===== config.mk =====
export PLATFORM = asap7
export DESIGN_NAME = uart_frame_scheduler
export DESIGN_NICKNAME = d
export VERILOG_FILES = /design/src/rtl/uart_frame_scheduler.sv
export SDC_FILE = /design/constraint.sdc
export NUM_CORES = 1
export LEC_CHECK = 0
export BUFFER_PORTS_ARGS = -buffer_cell BUFx4_ASAP7_75t_R
export CELL_PAD_IN_SITES_DETAIL_PLACEMENT = 2
export CELL_PAD_IN_SITES_GLOBAL_PLACEMENT = 2
export CORE_MARGIN = 1
export CORE_UTILIZATION = 30
export CORNER = BC
export CTS_CLUSTER_DIAMETER = 20
export CTS_CLUSTER_SIZE = 28
export DETAILED_ROUTE_END_ITERATION = 6
export GPL_TIMING_DRIVEN = 0
export PLACE_DENSITY = 0.73
export SYNTH_ARGS = -nofsm -noshare
export SYNTH_HDL_FRONTEND = slang
export SYNTH_SLANG_ARGS = --single-unit
export TNS_END_PERCENT = 30

===== constraint.sdc =====
# times in ps, capacitances in fF
create_clock -name clk_in -period 330 [get_ports clk_in]
set_input_delay 33 -clock clk_in [delete_from_list [all_inputs] [get_ports clk_in]]
set_output_delay 33 -clock clk_in [all_outputs]
set_load 0.5 [all_outputs]

===== src/rtl/uart_frame_scheduler.sv =====
// Serializes one framed packet per TDM sample set into a single shared UART
// transmitter: sync byte, then each slot's sample MSB byte first.
module uart_frame_scheduler #(
  parameter int         SLOTS            = 2,
  parameter int         BYTES_PER_SAMPLE = 3,
  parameter logic [7:0] SYNC_BYTE        = 8'hA5,
  parameter int         BUSY_GUARD       = 2
) (
  input  logic        clk_in,
  input  logic        rst_in,
  input  logic        enable_in,
  input  logic        sample_valid_in,
  input  logic [23:0] audio_in1,
  input  logic [23:0] audio_in2,
  input  logic [23:0] audio_in3,
  input  logic [23:0] audio_in4,
  input  logic        uart_busy_in,
  output logic [7:0]  uart_data_out,
  output logic        uart_trigger_out,
  output logic        frame_active_out,
  output logic [15:0] overrun_count_out
);

  localparam int              FRAME_BYTES = 1 + SLOTS * BYTES_PER_SAMPLE;
  localparam logic [3:0]      LAST_IDX    = 4'(FRAME_BYTES - 1);
  localparam logic [3:0]      BPS         = 4'(BYTES_PER_SAMPLE);
  localparam int              GW          = (BUSY_GUARD < 2) ? 1 : $clog2(BUSY_GUARD + 1);
  localparam logic [GW-1:0]   GUARD_LOAD  = GW'(BUSY_GUARD);

  localparam logic [2:0] IDLE    = 3'd0;
  localparam logic [2:0] LOAD    = 3'd1;
  localparam logic [2:0] WAIT_TX = 3'd2;
  localparam logic [2:0] GUARD   = 3'd3;
  localparam logic [2:0] DONE    = 3'd4;

  logic [2:0]    state;
  logic [3:0]    byte_idx;
  logic [GW-1:0] guard_cnt;
  logic          prev_valid;
  logic [23:0]   samples [4];
  logic [23:0]   audio_all [4];
  logic [7:0]    data;
  logic          active;
  logic [15:0]   overrun_count;

  logic          sample_edge;
  logic [3:0]    rel_idx;
  logic [1:0]    slot_sel;
  logic [1:0]    byte_sel;
  logic [23:0]   slot_sample;
  logic [7:0]    next_byte;

  assign audio_all[0] = audio_in1;
  assign audio_all[1] = audio_in2;
  assign audio_all[2] = audio_in3;
  assign audio_all[3] = audio_in4;

  assign sample_edge = sample_valid_in & ~prev_valid;

  // Byte k>=1 of the frame is byte (k-1)%BPS of slot (k-1)/BPS; byte 0 is sync.
  always_comb begin
    rel_idx     = byte_idx - 4'd1;
    slot_sel    = 2'(rel_idx / BPS);
    byte_sel    = 2'(rel_idx % BPS);
    slot_sample = samples[slot_sel];
    case (byte_sel)
      2'd0:    next_byte = slot_sample[23:16];
      2'd1:    next_byte = slot_sample[15:8];
      default: next_byte = slot_sample[7:0];
    endcase
    if (byte_idx == 4'd0) next_byte = SYNC_BYTE;
  end

  always_ff @(posedge clk_in or posedge rst_in) begin
    if (rst_in) begin
      state         <= IDLE;
      byte_idx      <= 4'd0;
      guard_cnt     <= '0;
      prev_valid    <= 1'b0;
      data          <= 8'd0;
      active        <= 1'b0;
      overrun_count <= 16'd0;
      for (int i = 0; i < 4; i++) samples[i] <= 24'd0;
    end else begin
      prev_valid <= sample_valid_in;

      // Any new sample set arriving outside IDLE is dropped and counted.
      if (sample_edge && (state != IDLE) && (overrun_count != 16'hFFFF))
        overrun_count <= overrun_count + 16'd1;

      case (state)
        IDLE: begin
          if (sample_edge && enable_in) begin
            for (int i = 0; i < 4; i++) samples[i] <= audio_all[i];
            byte_idx <= 4'd0;
            active   <= 1'b1;
            state    <= LOAD;
          end
        end
        LOAD: begin
          data  <= next_byte;
          state <= WAIT_TX;
        end
        WAIT_TX: begin
          if (!uart_busy_in) begin
            guard_cnt <= GUARD_LOAD;
            state     <= GUARD;
          end
        end
        GUARD: begin
          // Busy is not trusted until the transmitter has had time to raise it.
          guard_cnt <= guard_cnt - GW'(1);
          if (guard_cnt <= GW'(1)) begin
            if (byte_idx == LAST_IDX) begin
              state <= DONE;
            end else begin
              byte_idx <= byte_idx + 4'd1;
              state    <= LOAD;
            end
          end
        end
        DONE: begin
          if (!uart_busy_in) begin
            active <= 1'b0;
            state  <= IDLE;
          end
        end
        default: state <= IDLE;
      endcase
    end
  end

  assign uart_trigger_out  = (state == WAIT_TX) && !uart_busy_in;
  assign uart_data_out     = data;
  assign frame_active_out  = active;
  assign overrun_count_out = overrun_count;

endmodule


==> reports/metrics.cfg, run 1 <==
[place]
port_buffers=126
place_congestion=0.553
dp.final_hpwl_um=2030
pre_cts_slack_ps=71.7

[synthesis]
synth-main-ff-cell=DFFASRHQNx1
syn_area_per_cell_um2=0.153
yosys_warnings=1
postSynthCellCount=643
syn_area_um2=98.2
synth.distinct_cells=33
async_reset_ff_share_pct=100
seq_area_frac_synth_pct=50.6
synth_seq_cells=131

[worst_hold_path]
holdCritPathClass=input port to flip-flop
worstHoldStart=audio_in2[5]
holdPathStages=3
min_to=samples[53]$_DFFE_PP0P_

[worst_setup_path]
startpoint_type=flip-flop
worst_setup_path_end_kind=flip-flop
regToRegSetupSlack_ps=63
critPathMaxStageDelay_ps=39
crit_arrival_ps=313
r2r-start=byte_idx[3]$_DFFE_PP0P_
crit_fanout=10
slowest_stage=DFFASRHQNx1
critical_path_class=flip-flop to flip-flop
worstPathCellList=BUFx2, INVx1, OR3x1, OA21x2, BUFx2, OA22x2, AO21x1, AND3x1, OAI22x1
r2r_cells=9
r2r-end=uart_data_out[1]$_DFFE_PP0P_
required_ps=376
cp_common_cell=BUFx2
crit_start=byte_idx[3]$_DFFE_PP0P_

[power_and_ir_drop]
netSwitchingFraction_pct=34.7
intPower_mw=2.32
p_seq_share_pct=33.0
powerDensity_nw_per_um2=25300
pwr-share-clk_pct=18.4
power.switching_mw=1.23
share_comb_of_total_power_pct=48.7
max-vdd-ir-drop_uv=6340
power.leakage_nw=76.4

[routing]
wl_per_cell_um=2.42
top_layer_used=M5
vias=8066
dr.pass1.iters=4
antenna_left=0
drtIter0Drc=143
totalWireLength_um=3030
drc=0
viasPerCell=6.45
wl_m4_um=194
wl_m2_um=1170
dr_wl_m3_um=1570

[clock_tree]
clkTransAtPathRegs_ps=12
clock-root-buffer=BUFx4
cts_max_level=4
clk_path_buf_depth=2
cts_tree=built
cts_made_buffers=17
clk_latency_ps=64
ctsResizeCount=0
cts.sinks=131

[global_routing]
grt_pass1_vias=7987
grt_first_pass_wirelength_um=4550
grt_overflow_total=0
grt_max_degree=59
grt_use_total_pct=9.16

[floorplanning]
die_w_um=20.1
fp.dieArea_um2=404
ios=127
die_y_um=20.1
placementRows=66
coreArea_um2=321
initial_core_util_pct=30.5

[cells_and_area]
diodes=0
drive_gt1_share_pct=51.9
nFillCells=2054
syn_to_final_growth_pct=42.6
nets=1207

[job]
drv_cap=0

[timing]
fmax_ghz=3.74
tightest_slew_ps=93.8
report.final.setup_viol=0
slew_violations=0
period_share_pct=80.9
finalSetupTns_ps=0
maxSlewHeadroom_pct=70.7
period_minus_slack_ps=267
setup_ws_ps=62.9
rsz0062_at_grt=false
timing.clock.skew_ps=4.73
hold_violations=0

[status]
status=finished clean

## per-stage QoR
step                      util (%)  cell area, um^2  total power [mW]  hold slack, ps  cells
final                         43.6              140              3.55            2.85   1251
after CTS                     43.2              139              3.55          0.0614   1237
after global routing          43.6              140              3.66          -0.143   1251
after global placement        37.5              121              2.85            38.8   1031
after floorplan                  -              104              2.53            23.0    773
after detailed placement      37.7              121              2.85            38.7   1033
## kinds of logic (layout without fill, tap and decap cells)
group / Yosys count / in the layout / share of synthesized area, %
compound gates: 228 / 228 / 25.8
simple gates: 182 / 182 / 16.5
flops: 131 / 131 / 50.6
buf+inv: 91 / 437 / 5.39
xor+xnor: 10 / 10 / 1.63
other cells: 1 / 131 / 0.0446
## state kept, by name, indices dropped and copies added, names as in the netlist
signal / flops
byte_idx: 4
frame_active_out: 1
guard_cnt: 2
overrun_count_out: 16
prev_valid: 1
samples: 96
state: 3
uart_data_out: 8
## Yosys cell counts, types with 3 or more instances
cell / n / area [um^2]
DFFASRHQNx1: 131 / 49.7
OA21x2: 112 / 11.4
NAND2x1: 105 / 9.19
INVx1: 50 / 2.19
AO21x1: 38 / 3.32
OA22x2: 38 / 5.54
BUFx2: 37 / 2.70
OR3x1: 19 / 1.66
AND3x1: 14 / 1.22
OAI21x1: 13 / 1.52
AND2x2: 12 / 1.05
NOR2x1: 11 / 0.962
XNOR2x2: 10 / 1.60
OA211x2: 7 / 0.816
AOI21x1: 5 / 0.583
OAI22x1: 5 / 0.729
OR2x2: 5 / 0.437
OR3x2: 5 / 0.510
AOI22x1: 4 / 0.583
AND4x1: 3 / 0.306
AO32x1: 3 / 0.350
OR4x1: 3 / 0.306
OR5x1: 3 / 0.350
## placed cells by master, fill, tap and decap left out, types with 6 or more instances in the layout
cell type,n
AND3x1,14
AND2x2,12
OA22x2,38
OA211x2,7
INVx3,6
INVx1,49
NOR2x1,11
NAND2x1,105
DFFASRHQNx1,131
BUFx10,16
OR3x1,19
OAI21x1,13
AO21x1,38
OA21x2,112
XNOR2x2,10
BUFx2,223
TIEHIx1,131
BUFx4,127
## timing repair
item,CTS,global route
hold buffers,172,14
setup buffers,0,0
endpoints found under the hold margin,119,14
## power groups by stage
stage               Sequential (mW)  Clock, mW  Combinational (mW)
floorplan                      1.15          0                1.38
global placement               1.19          0                1.66
detailed placement             1.18          0                1.67
CTS                            1.17      0.658                1.72
global route                   1.19      0.676                1.80
finish                         1.17      0.652                1.73
## critical path, delay by kind of cell (launching register included)
kind	cells	cell delay, ps
AO/OA/AOI/OAI	4	81
AND/OR/NAND/NOR	2	49
buffers and inverters	3	73
flip-flops	1	39
## per-layer routing
metal	global-route usage, %	up-vias
M5	2.36	0
M3	19.6	388
M1	-	3000
M4	2.37	89
M2	20.2	4589
M7	0	-
M6	0	0
## how the worst max path moves through the flow
stage	end	slack, ps
floorplan	byte_idx[0]$_DFFE_PP0P_	53
global placement	samples[67]$_DFFE_PP0P_	-56
detailed placement	uart_data_out[1]$_DFFE_PP0P_	72
CTS	uart_data_out[1]$_DFFE_PP0P_	67
global route	uart_data_out[1]$_DFFE_PP0P_	56
finish	uart_data_out[1]$_DFFE_PP0P_	63
## final cells by class
cell class	count	area (um^2)	area share, %
clock buffer	22	4.36	3.11
buffer	40	3.05	2.18
inverter	51	2.27	1.62
clock inverter	10	0.831	0.594
timing repair buffer	314	27.1	19.3
sequential	131	49.7	35.5
multi-input combinational	420	43.2	30.8
tap	132	3.85	2.75
tie	131	5.73	4.09
(Power assumes the default switching activity.)
==> run 2: changes to the inputs <==
ABC_AREA = 1   (was unset)
PLACE_DENSITY = 0.76   (was 0.73)
clock period = 220 ps   (was 330 ps; I/O delays follow)
==> run 2 against run 1 <==
The flow now finishes with violations (negative setup slack). Combinational power grew 80%. Hold slack worse by 2.5 ps. Register-to-register slack got worse by 110 ps. Critical path type unchanged. Via count grew 13%. Sequential power rose by 57%. Routed wire length increased by 17%. Clock skew is 0.72 ps lower. Die area grew 5.4%. Critical path depth up 5. Total power up 67%. Synthesized cell count grew 11%. Clock power increased by 51%.
==> reports/metrics.cfg, run 2 <==
[timing]
rsz0062_at_grt=true
hold_violations=0  ; unchanged
fin_hold_ws_ps=0.352  ; -2.50 ps
timing.clock.skew_ps=4.01  ; -0.721 ps
period_share_pct=122  ; +41 points
maxSlewHeadroom_pct=52.6  ; -18 points
setup_ws_ps=-48.5  ; -111 ps
report.final.setup_viol=18  ; +18
fmax_ghz=3.72  ; -0.51%
slew_violations=0  ; unchanged
finalSetupTns_ps=-451  ; -451 ps
period_minus_slack_ps=269  ; +1.38 ps
tightest_slew_ps=152  ; +57.9 ps

[global_routing]
grt_overflow_total=0  ; unchanged
grt_pass1_vias=9032  ; +13%
grt_first_pass_wirelength_um=5130  ; +13%
grt_max_degree=46  ; -22%
grt_use_total_pct=9.69  ; +0.53 points

[power_and_ir_drop]
power.switching_mw=2.38  ; +93%
intPower_mw=3.55  ; +53%
p_seq_share_pct=31.0  ; -2.0 points
pwr-share-clk_pct=16.6  ; -1.8 points
finalPower_mw=5.94  ; +67%
powerDensity_nw_per_um2=37500  ; +48%
power.leakage_nw=86.3  ; +13%
netSwitchingFraction_pct=40.2  ; +5.4 points
max-vdd-ir-drop_uv=10100  ; +59%
share_comb_of_total_power_pct=52.4  ; +3.7 points

[clock_tree]
cts_made_buffers=17  ; unchanged
cts_max_level=4  ; unchanged
clk_path_buf_depth=2  ; unchanged
cts.sinks=131  ; unchanged
clock-root-buffer=BUFx4
cts_tree=built
clkTransAtPathRegs_ps=12  ; about the same
clk_latency_ps=64  ; about the same

[routing]
drtIter0Drc=189  ; +32%
vias=9107  ; +13%
wl_per_cell_um=2.42  ; -0.21%
totalWireLength_um=3540  ; +17%
antenna_left=0  ; unchanged
dr.pass1.iters=4  ; unchanged
viasPerCell=6.22  ; -3.5%
drc=0  ; unchanged

[worst_setup_path]
critical_path_class=flip-flop to flip-flop
crit_fanout=8  ; -2
worst_setup_path_end_kind=flip-flop
crit_arrival_ps=317  ; +4 ps
required_ps=269  ; -107 ps
r2r-start=byte_idx[0]$_DFFE_PP0P_
startpoint_type=flip-flop
crit_start=byte_idx[0]$_DFFE_PP0P_

[synthesis]
syn_area_um2=104  ; +6.0%
yosys_warnings=1  ; unchanged
synth_most_common_cell=DFFASRHQNx1
synth.distinct_cells=31  ; -6.1%
postSynthCellCount=714  ; +11%
yosys-top-cells-area=DFFASRHQNx1 (48%), NOR2x1 (11%), AO21x1 (9.7%), AOI21x1 (7.8%), OAI21x1 (4.5%)
async_reset_ff_share_pct=100  ; unchanged
yosysTopAreaCell=DFFASRHQNx1
seq_area_frac_synth_pct=47.7  ; -2.9 points
synth_top_area_share_pct=47.7  ; -2.9 points
synth_seq_cells=131  ; unchanged
syn_area_per_cell_um2=0.146  ; -4.6%
synth_common_cells=DFFASRHQNx1 (131), NOR2x1 (128), AO21x1 (115)
synth-main-ff-cell=DFFASRHQNx1

[cells_and_area]
largest_reg_flops=96  ; unchanged
final_cell_mix=BUFx2 (295), DFFASRHQNx1 (131), TIEHIx1 (131)
fin_util_pct=46.4  ; +2.9 points
seq_area_um2=49.7  ; unchanged
layout_commonest_cell=BUFx2
multi_input_area_um2=49.1  ; +14%
top_register=samples
diodes=0  ; unchanged
nets=1416  ; +17%
drive_gt1_share_pct=43.6  ; -8.4 points
finalInstanceArea_um2=158  ; +13%
nFillCells=2253  ; +9.7%
layoutNonFillerInstCount=1463  ; +17%
syn_to_final_growth_pct=52.3

[floorplanning]
initial_core_util_pct=30.5  ; -0.037 points
placementRows=68  ; +3.0%
coreArea_um2=341  ; +6.1%
die_y_um=20.6  ; +2.7%
fp.dieArea_um2=425  ; +5.4%
die_w_um=20.6  ; +2.7%
ios=127  ; unchanged

[status]
violations=negative setup slack
status=complete, but fails checks

[place]
dp.final_hpwl_um=2140  ; +5.3%
pre_cts_slack_ps=-93.7  ; -165 ps
placed_area_um2=127  ; +5.1%
place_congestion=0.562  ; +1.7%
port_buffers=126  ; unchanged
place_inst=1108  ; +7.3%

[job]
drv_cap=0  ; unchanged

[worst_hold_path]
holdCritPathClass=input port to asynchronous set/reset pin

-- run 2: worst max-delay path, cell delays in order, from the launching register on --
cell	delay, ps
DFFASRHQNx1	43
BUFx6f	18
NOR2x2	17
NOR2x2	15
NAND2x1	13
AOI21x1	12
BUFx6f	19
NOR2x2	17
INVx4	16
BUFx3	18
NAND2x1	8
NAND2x1	10
AOI21x1	15
NOR3x1	14
OAI21x1	10
-- run 2: cells by family after synthesis --
| logic type | Yosys count | share of synthesized area [%] |
|---|---|---|
| AO/OA/AOI/OAI | 242 | 23.9 |
| XOR/XNOR | 9 | 1.39 |
| buffers and inverters | 103 | 5.79 |
| AND/OR/NAND/NOR | 228 | 21.1 |
| flip-flops | 131 | 47.7 |
| other | 1 | 0.0420 |
-- run 2: worst paths after layout --
check | cells past startpoint | to | slack (ps)
max | 14 | uart_data_out[1]$_DFFE_PP0P_ | -49
min | 4 | overrun_count_out[1]$_DFFE_PP0P_ | 0.4
max reg2reg | 14 | uart_data_out[1]$_DFFE_PP0P_ | -49
min reg2reg | 1 | overrun_count_out[4]$_DFFE_PP0P_ | 42
max in group asynchronous | 6 | samples[17]$_DFFE_PP0P_ | 106
min in group clk_in | 4 | samples[51]$_DFFE_PP0P_ | 3
-- run 2: repair_timing --
action                                  in CTS  in global routing
endpoints found under the setup margin      22                105
endpoints found under the hold margin      143                 40
hold buffers                               234                 40
setup buffers                               28                 25
pin swaps                                   14                 20
cloned                                       1                  0
resized for setup                           27                 12
-- run 2: layer usage --
layer	up-vias	track usage, %	wire [um]
M7	-	0	0
M6	0	0	0
M5	0	2.18	97
M4	104	2.05	173
M3	404	21.8	1970
M2	5183	20.6	1290
M1	3416	-	-
-- run 2: power by group through the flow --
stage / Combinational [mW] / Clock [mW] / Sequential, mW
finish: 3.11 / 0.984 / 1.84
detailed placement: 2.58 / 0 / 1.85
CTS: 2.99 / 0.991 / 1.83
global placement: 2.56 / 0 / 1.85
global route: 3.25 / 1.02 / 1.86
floorplan: 2.17 / 0 / 1.80
-- run 2: layout make-up --
| class | instances | share of cell area, % |
|---|---|---|
| Timing Repair Buffer | 454 | 24.2 |
| Clock buffer | 21 | 2.72 |
| Sequential cell | 131 | 31.3 |
| Clock inverter | 10 | 0.543 |
| Multi-Input combinational cell | 479 | 31.0 |
| Buffer | 39 | 2.29 |
| Inverter | 62 | 1.80 |
| Tie cell | 131 | 3.62 |
| Tap cell | 136 | 2.50 |
==> run 3: changes to the inputs <==
BUFFER_PORTS_ARGS = -buffer_cell BUFx2_ASAP7_75t_R   (was -buffer_cell BUFx4_ASAP7_75t_R)
==> run 3 against run 2 <==
The run still ends with negative setup slack unresolved. Sequential power hardly changed. Routed wire length is 4.2% higher. First-iteration DRC count decreased by 38%. Utilization down 0.45 points. Maximum frequency shrank 2.3%. Via count rose by 3.7%. Final cell count increased by 1.8%. Combinational power decreased by 1%. Flip-flop and latch count is the same. Critical endpoint is now uart_data_out[5]$_DFFE_PP0P_. Largest cell class unchanged. Largest power group unchanged. Highest routed layer unchanged.
==> reports/metrics.cfg, run 3 (synthesized netlist as in run 2, its figures left out) <==
[cells_and_area]
layout_commonest_cell=BUFx2
final_cell_mix=BUFx2 (444), DFFASRHQNx1 (131), TIEHIx1 (131)
seq_area_um2=49.7  ; unchanged
nets=1441  ; +1.8%
diodes=0  ; unchanged
drive_gt1_share_pct=44.7  ; +1.2 points
syn_to_final_growth_pct=50.8
nFillCells=2260  ; +0.31%
top_register=samples
multi_input_area_um2=49.1  ; about the same
largest_reg_flops=96  ; unchanged
finalInstanceArea_um2=157  ; -0.98%

[power_and_ir_drop]
netSwitchingFraction_pct=40.3  ; +0.19 points
share_comb_of_total_power_pct=51.9  ; -0.5 points
p_seq_share_pct=31.1  ; about the same
finalPower_mw=5.93  ; -0.14%
power.leakage_nw=83.2  ; -3.6%
pwr-share-clk_pct=17.0  ; +0.4 points
intPower_mw=3.54  ; -0.46%
power.switching_mw=2.39  ; +0.34%
max-vdd-ir-drop_uv=8920  ; -12%
powerDensity_nw_per_um2=37800  ; +0.84%

[global_routing]
grt_use_total_pct=9.83  ; +0.14 points
grt_pass1_vias=9111  ; +0.87%
grt_overflow_total=0  ; unchanged
grt_max_degree=54  ; +17%
grt_first_pass_wirelength_um=5160  ; +0.55%

[clock_tree]
cts_made_buffers=17  ; unchanged
clk_path_buf_depth=2  ; unchanged
cts_max_level=4  ; unchanged
cts_tree=built
clock-root-buffer=BUFx4
clkTransAtPathRegs_ps=11  ; about the same
cts.sinks=131  ; unchanged
clk_latency_ps=65  ; about the same

[timing]
period_minus_slack_ps=275  ; +6.46 ps
period_share_pct=125  ; +2.9 points
tightest_slew_ps=78.2  ; -73.4 ps
maxSlewHeadroom_pct=75.6  ; +23 points
rsz0062_at_grt=true
timing.clock.skew_ps=4.76  ; +0.752 ps
setup_ws_ps=-55.0  ; -6.46 ps
slew_violations=0  ; unchanged
fmax_ghz=3.64  ; -2.3%
hold_violations=0  ; unchanged
report.final.setup_viol=19  ; +1

[status]
violations=negative setup slack
status=complete, but fails checks

[place]
dp.final_hpwl_um=2160  ; +1.1%
port_buffers=126  ; unchanged
pre_cts_slack_ps=-92.1  ; +1.53 ps
placed_area_um2=124  ; -2.9%
place_congestion=0.560  ; -0.41%

[floorplanning]
placementRows=68  ; unchanged
initial_core_util_pct=30.5  ; unchanged
ios=127  ; unchanged
die_y_um=20.6  ; unchanged
coreArea_um2=341  ; unchanged
fp.dieArea_um2=425  ; unchanged
die_w_um=20.6  ; unchanged

[worst_setup_path]
startpoint_type=flip-flop
crit_arrival_ps=323  ; +6 ps
required_ps=268  ; about the same
r2r_cells=13  ; -1
regToRegSetupSlack_ps=-55  ; -6 ps
worst_setup_path_end_kind=flip-flop
r2r-end=uart_data_out[5]$_DFFE_PP0P_
r2r-start=byte_idx[1]$_DFFE_PP0P_
crit_fanout=8  ; unchanged
critical_path_class=flip-flop to flip-flop

[worst_hold_path]
worstHoldStart=uart_busy_in
holdPathStages=5
holdCritPathClass=input port to flip-flop
min_to=frame_active_out$_DFFE_PP0P_

[routing]
wl_m2_um=1310  ; +0.93%
drtIter0Drc=117  ; -38%
drc=0  ; unchanged
wl_per_cell_um=2.48  ; +2.4%
totalWireLength_um=3690  ; +4.2%
wl_m4_um=218  ; +26%
dr.pass1.iters=4  ; unchanged
antenna_left=0  ; unchanged
viasPerCell=6.35  ; +1.9%
dr_wl_m3_um=2060  ; +4.2%
vias=9448  ; +3.7%

[job]
drv_cap=0  ; unchanged

run 3: final cells by class:
type,count,share of cell area (%)
multi-input combinational,479,31.3
timing repair inverter,1,0.0372
clock inverter,6,0.307
tap,136,2.53
clock buffer,26,3.10
sequential,131,31.7
inverter,62,1.82
timing repair buffer,477,23.1
tie,131,3.65
buffer,40,2.47
run 3: how the worst max path moves through the flow:
stage | startpoint | to | cells after the start | slack (ps)
after floorplan | byte_idx[1]$_DFFE_PP0P_ | uart_data_out[1]$_DFFE_PP0P_ | 11 | -52
after global placement | byte_idx[3]$_DFFE_PP0P_ | uart_data_out[6]$_DFFE_PP0P_ | 10 | -92
after detailed placement | byte_idx[3]$_DFFE_PP0P_ | uart_data_out[6]$_DFFE_PP0P_ | 10 | -92
after CTS | byte_idx[1]$_DFFE_PP0P_ | uart_data_out[5]$_DFFE_PP0P_ | 13 | -46
after global routing | byte_idx[1]$_DFFE_PP0P_ | uart_data_out[0]$_DFFE_PP0P_ | 13 | -62
final | byte_idx[1]$_DFFE_PP0P_ | uart_data_out[5]$_DFFE_PP0P_ | 13 | -55
run 3: timing repair:
item                       4_1_cts  5_1_grt
gates cloned                     2        1
setup buffers                   24       24
hold endpoints to repair       135       65
resized for setup               24       20
setup endpoints to repair       23      105
hold buffers                   234       65
pin swaps                       13       19
run 3: through the flow:
| step | hold slack, ps | util, % | TNS, ps | cells |
|---|---|---|---|---|
| 6_report | 2.11 | 46.0 | -468 | 1489 |
| 5_1_grt | 0.231 | 46.0 | -646 | 1489 |
| 4_1_cts | -8.12 | 43.8 | -415 | 1400 |
| 3_5_place_dp | 23.9 | 36.3 | -855 | 1108 |
| 3_3_place_gp | 23.8 | 36.1 | -802 | 1106 |
| 2_1_floorplan | 12.0 | - | -410 | 844 |
run 3: per-layer routing:
layer / vias to the layer above / GRT usage (%) / part of all wire, %
M5: 0 / 2.81 / 2.9
M7: - / 0 / 0
M4: 107 / 2.11 / 5.9
M6: 0 / 0 / 0
M1: 3468 / - / -
M2: 5358 / 20.4 / 35
M3: 515 / 22.2 / 56
run 3: critical path: stages, from the launching register on:
cell,delay (ps)
DFFASRHQNx1,55
NOR2x2,25
INVx2,13
NAND2x2,8
NAND3x1,17
AOI21x1,19
NOR2x2,23
INVx4,18
BUFx12f,18
AOI21x1,10
OAI21x1,13
AOI21x1,11
NOR2x1,10
AOI21x1,9
run 3: power by group through the flow:
stage	sequential, mW	combinational [mW]	clock, mW
global route	1.87	3.20	1.05
finish	1.84	3.07	1.01
detailed placement	1.85	2.53	0
floorplan	1.80	2.17	0
CTS	1.83	2.87	1.01
global placement	1.85	2.50	0
